==> src/rtl/pipe_adder_pkg.sv <==
// Shared opcodes and sizing helpers for the pipelined add/sub unit.
// The slice helpers keep the width split consistent across files.
package pipe_adder_pkg;

  localparam logic OP_ADD = 1'b0;
  localparam logic OP_SUB = 1'b1;

  function automatic int slice_w(input int w, input int s);
    return w / s;
  endfunction

  function automatic bit slice_ok(input int w, input int s);
    return (s >= 1) && (w % s == 0);
  endfunction

endpackage

==> src/rtl/pipe_adder_slice.sv <==
// Combinational ripple of full-adder cells for one operand slice.
// ct is the carry into the top bit, used for signed overflow.
module add_slice #(
  parameter int W = 4
) (
  input  logic [W-1:0] a,
  input  logic [W-1:0] b,
  input  logic         ci,
  output logic [W-1:0] s,
  output logic         co,
  output logic         ct
);

  logic [W:0] c;

  always_comb begin
    c    = '0;
    c[0] = ci;
    for (int i = 0; i < W; i++) begin
      c[i+1] = (a[i] & b[i]) | (c[i] & (a[i] ^ b[i]));
    end
  end

  assign s  = a ^ b ^ c[W-1:0];
  assign co = c[W];
  assign ct = c[W-1];

endmodule

==> src/rtl/pipe_adder.sv <==
// Pipelined add/sub: one SLICE-bit carry chain resolved per stage,
// operands skewed in and sum slices deskewed so results exit whole.
module pipe_adder
  import pipe_adder_pkg::*;
#(
  parameter int WIDTH  = 16,
  parameter int STAGES = 4
) (
  input  logic             clk,
  input  logic             rst,
  input  logic             in_valid,
  output logic             in_ready,
  input  logic [WIDTH-1:0] in_a,
  input  logic [WIDTH-1:0] in_b,
  input  logic             in_sub,
  input  logic             in_cin,
  output logic             out_valid,
  input  logic             out_ready,
  output logic [WIDTH-1:0] out_sum,
  output logic             out_cout,
  output logic             out_ovf
);

  localparam int SLICE = slice_w(WIDTH, STAGES);

  if (!slice_ok(WIDTH, STAGES)) begin : g_chk
    $error("pipe_adder: WIDTH must be a multiple of STAGES");
  end

  logic             adv;
  logic [WIDTH-1:0] bx;
  logic             cx;

  logic             v  [STAGES];
  logic             c  [STAGES];
  logic             o  [STAGES];
  logic [WIDTH-1:0] s  [STAGES];
  logic [WIDTH-1:0] ra [STAGES];
  logic [WIDTH-1:0] rb [STAGES];

  assign adv      = !out_valid || out_ready;
  assign in_ready = adv;
  assign bx       = (in_sub == OP_SUB) ? ~in_b : in_b;
  assign cx       = (in_sub == OP_SUB) ? 1'b1 : in_cin;

  for (genvar k = 0; k < STAGES; k++) begin : g_st
    logic [WIDTH-1:0] pa;
    logic [WIDTH-1:0] pb;
    logic [WIDTH-1:0] ps;
    logic [WIDTH-1:0] ns;
    logic             pc;
    logic             pv;
    logic [SLICE-1:0] ys;
    logic             yc;
    logic             yt;

    if (k == 0) begin : g_head
      assign pa = in_a;
      assign pb = bx;
      assign pc = cx;
      assign pv = in_valid;
      assign ps = '0;
    end else begin : g_body
      assign pa = ra[k-1];
      assign pb = rb[k-1];
      assign pc = c[k-1];
      assign pv = v[k-1];
      assign ps = s[k-1];
    end

    add_slice #(.W(SLICE)) u_slice (
      .a  (pa[SLICE-1:0]),
      .b  (pb[SLICE-1:0]),
      .ci (pc),
      .s  (ys),
      .co (yc),
      .ct (yt)
    );

    // New slice enters at the top; earlier slices shift toward the LSB.
    assign ns = (ps >> SLICE)
              | (WIDTH'(ys) << (WIDTH - SLICE));

    always_ff @(posedge clk) begin
      if (rst) begin
        v[k]  <= 1'b0;
        c[k]  <= 1'b0;
        o[k]  <= 1'b0;
        s[k]  <= '0;
        ra[k] <= '0;
        rb[k] <= '0;
      end else if (adv) begin
        v[k] <= pv;
        if (pv) begin
          c[k]  <= yc;
          o[k]  <= yc ^ yt;
          s[k]  <= ns;
          ra[k] <= pa >> SLICE;
          rb[k] <= pb >> SLICE;
        end
      end
    end
  end

  assign out_valid = v[STAGES-1];
  assign out_sum   = s[STAGES-1];
  assign out_cout  = c[STAGES-1];
  assign out_ovf   = o[STAGES-1];

endmodule

==> config.mk <==
export PLATFORM = asap7
export DESIGN_NAME = pipe_adder
export DESIGN_NICKNAME = d
export VERILOG_FILES = /design/src/rtl/pipe_adder_pkg.sv /design/src/rtl/pipe_adder_slice.sv /design/src/rtl/pipe_adder.sv
export SDC_FILE = /design/constraint.sdc
export NUM_CORES = 1
export LEC_CHECK = 0
export BUFFER_PORTS_ARGS = -buffer_cell BUFx3_ASAP7_75t_R
export CAP_MARGIN = 0
export CORE_MARGIN = 1
export CORE_UTILIZATION = 55
export CORNER = BC
export CTS_BUF_LIST = BUFx16f_ASAP7_75t_R
export CTS_CLUSTER_SIZE = 28
export DETAILED_ROUTE_END_ITERATION = 7
export PLACE_DENSITY = 0.88
export SLEW_MARGIN = 30
export SYNTH_ARGS = -nofsm -noshare
export SYNTH_HDL_FRONTEND = slang
export SYNTH_HIERARCHICAL = 1
export SYNTH_MINIMUM_KEEP_SIZE = 0
export SYNTH_SLANG_ARGS = --single-unit
==> constraint.sdc <==
# times in ps, capacitances in fF
create_clock -name clk -period 489 [get_ports clk]
set_clock_uncertainty 5 [all_clocks]
set_input_delay 146.7 -clock clk [delete_from_list [all_inputs] [get_ports clk]]
set_output_delay 146.7 -clock clk [all_outputs]
set_load 2 [all_outputs]
==> flow_summary.toml, run 1 <==
[synthesis]
ys_ff_latch = 97
syn-mean-instance-area_um2 = 0.131
ys_types = 24
postSynthCellCount = 522
syn_area_um2 = 68.2
async_flop_share_pct = 0
ys.flop_type = "DFFHQNx1"
synth_warnings = 36
syn-num-nets = 576
ys_seq_area_share_pct = 41.5

[layout]
nFillCells = 568
post-route-cell-area_um2 = 75.2
fin_nets = 608
final_cells = 639
area_delta_synth_final_pct = 10.3
antenna_cells = 0
drive_above_1_share_pct = 45.6

[worst_hold_path]
hold_class = "register to register"
hold_depth = 1
min-delay-start = "s[2][11]"
holdPathEnd = "s[3][7]"

[clock_tree]
cts.root.buffer_cell = "BUFx16f"
cts_setup_buffers = 0
clock-sinks = 97
cts.path.max_buffers = 2
insertion_delay_ps = 39
cts_hold_buf = 0
ctsResizeCount = 0
cts_buffers = 9
cts_tree = "built"
clk_pin_slew_ps = 10
htreeDepth = 3

[sta]
rsz0062_at_grt = "false"
finalMaxSlewViolations = 0
layout_min_cycle_time_ps = 374
fmax_mhz = 2680
worst_pin_slew_ps = 158
setup_viol = 0
slew_headroom_pct = 50.7
finalHoldViolCount = 0
period_share_pct = 76.4
whs_ps = 27.9
fin_setup_tns_ps = 0

[place]
gp_congestion = 0.526
dp.cells = 623
port_buffers = 57
hpwl_um = 695
dpl_cell_area_um2 = 71.6

[drt]
postRouteAntennaNets = 0
drc = 0
post_drt_wl_per_cell_um = 1.61
vias_per_cell = 6.56
dr_wl_m4_um = 83
drt-total-wl_um = 1030
initialDrtViolationCount = 139
routed-wl-m3_um = 514
vias = 4190
m2Wirelength_um = 406
highest_layer = "M5"
drtPass1Iterations = 4

[floorplanning]
floorplan.rows = 40
die-height_um = 13.1
die_area_um2 = 173
core-area_um2 = 120
chipWidth_um = 13.1
start_util_pct = 57.0
ios = 58

[critical_path]
reg2reg_slack_ps = 243
cp_common_cell = "BUFx3"
crit_buf_inv = 3
worstRegToRegCells = 12
path_cells = "BUFx3 > NOR2x2 > INVx3 > BUFx3"
crit_path_start_kind = "input pin"
path_max_fanout = 36
path_delay_family = "buffers and inverters"
reg2reg_from = "c[1][0]"
worstSetupPathType = "input pin to output pin"
required_ps = 337
cpPeakStageDelay_ps = 28
timing.rr.end = "o[3]"
crit_slowest_cell = "INVx3"
cp-end-kind = "output pin"
worstPathArrival_ps = 222

[global_route]
grt.overflow.total = 0
grt_pass1_vias = 4056
grt_first_pass_wirelength_um = 1820
grt_max_degree = 69
grt_usage_pct = 7.57

[power]
power_mw = 0.709
p_switching_mw = 0.166
p_sw_share_pct = 23.3
power_density_mw_per_mm2 = 9430
power.leakage_nw = 54.1
seqPwrFrac_pct = 45.3
p_int_mw = 0.544
clock_power_share_pct = 44.0
vdd_drop_max_v = 0.00478
power_frac_comb_pct = 10.7

[outcome]
status = "completed"

[run]
drv_cap = 0
cells in the mapped netlist, types with 13 or more instances:
master     n  area, um2
OA211x2   65       7.58
INVx1     91       3.98
FAx1      16       3.27
NOR2x1    17       1.49
INVx3     33       2.41
AO21x1    50       4.37
DFFHQNx1  97       28.3
XOR2x2    17       2.73
AO21x2    46       4.69
AND3x1    16       1.40
OR2x2     13       1.14
BUFx2     17       1.24
sequential cells by signal, indices dropped and copies added (netlist names):
| signal | flops |
|---|---|
| o | 1 |
| rb | 24 |
| ra | 24 |
| s | 40 |
| c | 4 |
| v | 4 |
power groups by stage:
stage               registers [mW]  clock network [mW]  logic (mW)
floorplan                    0.328                   0      0.0697
global placement             0.329                   0      0.0745
detailed placement           0.330                   0      0.0757
CTS                          0.322               0.314      0.0760
global route                 0.322               0.323      0.0793
finish                       0.322               0.312      0.0756
cell families after synthesis:
logic type / after synthesis / share of synthesized area, %
buf+inv: 163 / 15.5
flops: 97 / 41.5
compound gates: 174 / 26.6
xor+xnor: 17 / 4.00
simple gates: 55 / 7.57
fa+ha+maj: 16 / 4.79
layout make-up:
class	instances	area, um2	share of cell area, %
timing repair buffer	59	5.16	6.86
inverter	125	6.49	8.63
multi-input combinational	262	29.3	39.0
sequential	97	28.3	37.6
clock buffer	10	3.21	4.27
clock inverter	6	0.408	0.543
tap	80	2.33	3.10
layer usage:
layer,vias up,GRT usage [%]
M5,0,2.10
M4,24,2.62
M2,2269,17.6
M6,0,0
M7,-,0
M1,1695,-
M3,202,14.7
through the flow:
stage / utilization [%] / worst slack [ps]
6_report: 62.9 / 115
5_1_grt: 62.9 / 112
4_1_cts: 62.9 / 115
3_5_place_dp: 59.9 / 105
3_3_place_gp: 59.9 / 111
2_1_floorplan: - / 99.0
worst max-delay path by stage:
stage              start        to  slack, ps  depth (start not counted)
6_report       out_ready  in_ready        115                          4
5_1_grt        out_ready  in_ready        112                          4
4_1_cts        out_ready  in_ready        115                          4
3_5_place_dp      in_sub  s[0][15]        105                         11
3_3_place_gp      in_sub  s[0][15]        111                         11
2_1_floorplan     in_sub  s[0][15]         99                         12
layout by cell type (no fill, tap or decap), types with 12 or more instances in the layout:
cell type / Yosys / final
AND3x1: 16 / 16
AO21x1: 50 / 50
AO21x2: 46 / 46
BUFx3: 6 / 59
DFFHQNx1: 97 / 97
FAx1: 16 / 16
INVx1: 91 / 92
INVx3: 33 / 34
NOR2x1: 17 / 17
OA211x2: 65 / 65
OAI21x1: 12 / 12
OR2x2: 13 / 13
XOR2x2: 17 / 17
No activity file was read; power rests on OpenSTA's default activity.
==> run 2: changes to the inputs <==
--- a/config.mk
+++ b/config.mk
@@ -8,12 +8,12 @@
 export BUFFER_PORTS_ARGS = -buffer_cell BUFx3_ASAP7_75t_R
 export CAP_MARGIN = 0
 export CORE_MARGIN = 1
-export CORE_UTILIZATION = 55
+export CORE_UTILIZATION = 53
 export CORNER = BC
 export CTS_BUF_LIST = BUFx16f_ASAP7_75t_R
 export CTS_CLUSTER_SIZE = 28
 export DETAILED_ROUTE_END_ITERATION = 7
-export PLACE_DENSITY = 0.88
+export PLACE_DENSITY = 0.89
 export SLEW_MARGIN = 30
 export SYNTH_ARGS = -nofsm -noshare
 export SYNTH_HDL_FRONTEND = slang
==> constraint.sdc (replaced) <==
# times in ps, capacitances in fF
create_clock -name clk -period 320 [get_ports clk]
set_clock_uncertainty 5 [all_clocks]
set_input_delay 96 -clock clk [delete_from_list [all_inputs] [get_ports clk]]
set_output_delay 96 -clock clk [all_outputs]
set_load 2 [all_outputs]
==> run 2 against run 1 <==
  * Utilization fell by 1.8 points
  * Clock power rose by 59%
  * Critical path depth rose by 6
  * First-iteration DRC count did not move
  * Sequential share of layout area fell by 0.56 points
  * Global-route usage barely moved
  * Wire length rose by 1.5%
  * Register-to-register slack got worse by 170 ps
  * Hold slack improved by 1.7 ps
  * Critical path type is now input pin to register
==> flow_summary.toml, run 2 (synthesized netlist as in run 1, its figures left out) <==
[outcome]
status = "completed"

[layout]
largest_reg_flops = 40
antenna_cells = 0
top_regs = "s x40, ra x24, rb x24"
drive_above_1_share_pct = 46.2
area_delta_synth_final_pct = 12.0
fin_nets = 612
post-route-cell-area_um2 = 76.3
final_common_cell = "DFFHQNx1"
most-common-layout-cells = "DFFHQNx1 (97), INVx1 (91), OA211x2 (65)"
largest-register = "s"

[drt]
vias_per_cell = 6.46
vias = 4168
initialDrtViolationCount = 139
drc = 0
drtPass1Iterations = 4
postRouteAntennaNets = 0
post_drt_wl_per_cell_um = 1.61
drt-total-wl_um = 1040

[clock_tree]
cts_hold_buf = 0
cts_buffers = 9
cts.root.buffer_cell = "BUFx16f"
cts_tree = "built"
clk_pin_slew_ps = 11
clock-sinks = 97
cts.path.max_buffers = 2
ctsResizeCount = 0
cts_setup_buffers = 0
htreeDepth = 3
insertion_delay_ps = 39

[critical_path]
worstSetupPathType = "input pin to register"
cp-endpoint = "s[0][15]"
worstRegToRegCells = 12
timing.rr.end = "o[3]"
reg2reg_slack_ps = 75
worstPathArrival_ps = 297
reg2reg_from = "rb[1][0]"
worstSetupStartpoint = "in_sub"
required_ps = 343
cp-end-kind = "register"
path_max_fanout = 15
crit_path_start_kind = "input pin"

[global_route]
grt_usage_pct = 7.59
grt.overflow.total = 0
grt_pass1_vias = 3994
grt_max_degree = 69
grt_first_pass_wirelength_um = 1800

[power]
power_density_mw_per_mm2 = 14500
power_mw = 1.10
power.leakage_nw = 54.7
vdd_drop_max_v = 0.00753

[sta]
finalMaxSlewViolations = 0
fin_setup_tns_ps = 0
period_share_pct = 85.7
worst_pin_slew_ps = 145
rsz0062_at_grt = "false"
setup_viol = 0
finalHoldViolCount = 0
fmax_mhz = 3650
slew_headroom_pct = 54.8
layout_min_cycle_time_ps = 274

[place]
gp_congestion = 0.519
port_buffers = 57
dpl_cell_area_um2 = 72.0
hpwl_um = 709

[floorplanning]
ios = 58
die_area_um2 = 178
die-height_um = 13.3
chipWidth_um = 13.3
start_util_pct = 54.6
core-area_um2 = 125
floorplan.rows = 41

[run]
drv_cap = 0

[worst_hold_path]
hold_class = "register to register"
==> run 2: cell count changes in the layout (fill, tap and decap cells not counted), sizes merged <==
cell / before / now
BUF: 69 / 72
CKINVDC: 0 / 3
INV: 131 / 129
==> run 2: stage by stage <==
step	worst slack (ps)	std cells	util, %	hold slack (ps)
final	45.7	645	61.1	29.6
after global routing	39.8	645	61.1	31.4
after CTS	47.2	645	61.1	30.4
after detailed placement	2.06	629	57.6	30.0
after global placement	7.78	629	57.6	30.0
after floorplan	1.28	522	-	29.0
==> run 2: final cells by class <==
| cell class | instances | area [um2] |
|---|---|---|
| inverters | 125 | 6.49 |
| repair buffers | 63 | 5.51 |
| flip-flops and latches | 97 | 28.3 |
| clock inverters | 7 | 1.46 |
| well taps | 82 | 2.39 |
| multi-input cells | 262 | 29.3 |
| clock buffers | 9 | 2.89 |
| fillers | 596 | 48.6 |
==> run 2: power breakdown <==
| group | internal, mW | switching, mW |
|---|---|---|
| combinational | 0.0575 | 0.0593 |
| clock | 0.278 | 0.218 |
| sequential | 0.482 | 0.00837 |
| total | 0.818 | 0.286 |
==> run 2: critical path, stage by stage <==
cell and delay, ps:
BUFx3 12, BUFx3 25, XOR2x2 29, FAx1 25
INVx3 9, FAx1 23, INVx3 9, FAx1 45
INVx3 8, AO21x1 13
==> run 2: metal layers <==
| metal | routed length (um) | GRT usage (%) |
|---|---|---|
| M2 | 429 | 17.9 |
| M3 | 501 | 14.3 |
| M4 | 83 | 2.60 |
| M5 | 26 | 2.50 |
| M6 | 0 | 0 |
| M7 | 0 | 0 |
==> run 2: how the worst min path moves through the flow <==
| stage | from | end | slack, ps | cells after the start |
|---|---|---|---|---|
| finish | s[2][4] | s[3][0] | 30 | 1 |
| global placement | s[2][8] | s[3][4] | 30 | 1 |
| detailed placement | s[2][4] | s[3][0] | 30 | 1 |
| CTS | s[2][4] | s[3][0] | 30 | 1 |
| floorplan | s[2][4] | s[3][0] | 29 | 1 |
| global route | s[2][6] | s[3][2] | 31 | 1 |
==> run 3: changes to the inputs <==
--- a/config.mk
+++ b/config.mk
@@ -7,13 +7,14 @@
 export LEC_CHECK = 0
 export BUFFER_PORTS_ARGS = -buffer_cell BUFx3_ASAP7_75t_R
 export CAP_MARGIN = 0
-export CORE_MARGIN = 1
-export CORE_UTILIZATION = 53
+export CELL_PAD_IN_SITES_DETAIL_PLACEMENT = 1
+export CELL_PAD_IN_SITES_GLOBAL_PLACEMENT = 2
+export CORE_UTILIZATION = 35
 export CORNER = BC
 export CTS_BUF_LIST = BUFx16f_ASAP7_75t_R
 export CTS_CLUSTER_SIZE = 28
 export DETAILED_ROUTE_END_ITERATION = 7
-export PLACE_DENSITY = 0.89
+export PLACE_DENSITY = 0.88
 export SLEW_MARGIN = 30
 export SYNTH_ARGS = -nofsm -noshare
 export SYNTH_HDL_FRONTEND = slang
==> run 3 against run 2 <==
  * Sequential cell count unchanged
  * Global-route usage decreased by 2.1 points
  * Die area increased by 43%
  * Setup slack improved by 5.5 ps
  * Register-to-register slack about the same
  * Largest cell class unchanged
  * Highest routed layer unchanged
  * Clock power decreased by 5.8%
  * Critical path type unchanged
  * Fmax increased by 2.0%
==> flow_summary.toml, run 3 (synthesized netlist as in run 1, its figures left out) <==
[sta]
finalMaxSlewViolations = 0
period_share_pct = 84.0
fin_setup_tns_ps = 0
slew_headroom_pct = 55.6
finalHoldViolCount = 0
whs_ps = 28.3
layout_min_cycle_time_ps = 269
fmax_mhz = 3720
rsz0062_at_grt = "false"
setup_viol = 0
worst_pin_slew_ps = 142

[power]
vdd_drop_max_v = 0.00530
power.leakage_nw = 54.5
power_density_mw_per_mm2 = 14100

[clock_tree]
cts_buffers = 9
cts_hold_buf = 0
clk_pin_slew_ps = 9
clock-sinks = 97
insertion_delay_ps = 39
htreeDepth = 3
cts_setup_buffers = 0
cts.path.max_buffers = 2
ctsResizeCount = 0
cts_tree = "built"
cts.root.buffer_cell = "BUFx16f"

[floorplanning]
die_area_um2 = 255
ios = 58
floorplan.rows = 51
core-area_um2 = 192
chipWidth_um = 16.0
die-height_um = 16.0
start_util_pct = 35.5

[layout]
most-common-layout-cells = "DFFHQNx1 (97), INVx1 (94), OA211x2 (65)"
largest_reg_flops = 40
final_common_cell = "DFFHQNx1"
antenna_cells = 0
largest-register = "s"
area_delta_synth_final_pct = 11.7
top_regs = "s x40, ra x24, rb x24"
drive_above_1_share_pct = 45.7
fin_nets = 613

[critical_path]
worstPathArrival_ps = 292
path_cells = "BUFx3 > XOR2x2 > FAx1 > INVx3 > FAx1 > INVx3 > FAx1 > INVx3 > FAx1 > INVx3 > AO21x1"
path_delay_family = "adder cells"
crit_slowest_cell = "FAx1"
crit_buf_inv = 5
worstSetupPathType = "input pin to register"
required_ps = 343
worstRegToRegCells = 12
reg2reg_slack_ps = 76
path_max_fanout = 4
reg2reg_from = "c[1][0]"
crit_path_start_kind = "input pin"
cpPeakStageDelay_ps = 44
cp-end-kind = "register"
timing.rr.end = "o[3]"

[drt]
vias_per_cell = 6.08
drt-total-wl_um = 1090
vias = 4052
initialDrtViolationCount = 126
postRouteAntennaNets = 0
post_drt_wl_per_cell_um = 1.64
drtPass1Iterations = 4
drc = 0

[worst_hold_path]
hold_class = "register to register"
holdPathEnd = "s[3][4]"
hold_depth = 1
min-delay-start = "s[2][8]"

[global_route]
grt_usage_pct = 5.46
grt.overflow.total = 0
grt_pass1_vias = 4029
grt_first_pass_wirelength_um = 1810
grt_max_degree = 69

[run]
drv_cap = 0

[place]
gp_congestion = 0.522
hpwl_um = 774
port_buffers = 57

[outcome]
status = "completed"
==> run 3: changes by cell type in the layout (fill, tap and decap cells not counted) <==
cell,delta
INVx1,+3
INVx5,-2
BUFx3,+1
CKINVDCx10,-1
BUFx16f,+1
CKINVDCx6p67,-1
INVx2,+3
INVx6,-2
CKINVDCx5p33,-1
==> run 3: final cells by class <==
| cell class | count | area (um2) |
|---|---|---|
| clock buffer | 10 | 3.21 |
| clock inverter | 6 | 0.306 |
| fill | 1140 | 116 |
| inverter | 125 | 6.49 |
| multi-input combinational | 262 | 29.3 |
| sequential | 97 | 28.3 |
| tap | 102 | 2.97 |
| timing repair buffer | 64 | 5.60 |
==> run 3: worst max-delay path by stage <==
stage / start / endpoint / depth (start not counted)
2_1_floorplan: in_sub / s[0][15] / 12
3_3_place_gp: in_sub / s[0][15] / 11
3_5_place_dp: in_sub / s[0][15] / 11
4_1_cts: in_sub / s[0][15] / 11
5_1_grt: in_sub / s[0][15] / 11
6_report: in_sub / s[0][15] / 11
==> run 3: per-layer routing <==
layer  routed length [um]  share of wire [%]  vias to the layer above  GRT usage, %
M4                     89                8.2                       28          1.97
M7                      0                  0                        -             0
M5                     35                3.2                        0          2.11
M6                      0                  0                        0             0
M1                      -                  -                     1704             -
M3                    486                 45                      149          10.2
M2                    481                 44                     2171          12.6
==> run 3: power by group <==
part,switching [mW],internal [mW],total (mW)
Clock,0.180,0.288,0.468
Sequential,0.00820,0.483,0.492
Combinational,0.0591,0.0578,0.117
Total,0.247,0.829,1.08
==> run 3: stage by stage <==
step	utilization (%)	power (mW)	worst slack, ps	cell area [um2]	std cells
finish	39.7	1.08	51.2	76.2	666
global placement	37.9	0.621	9.81	72.7	650
detailed placement	37.9	0.622	6.88	72.7	650
global route	39.7	1.10	45.1	76.2	666
CTS	39.7	1.08	51.3	76.2	666
floorplan	-	0.610	1.28	68.6	522
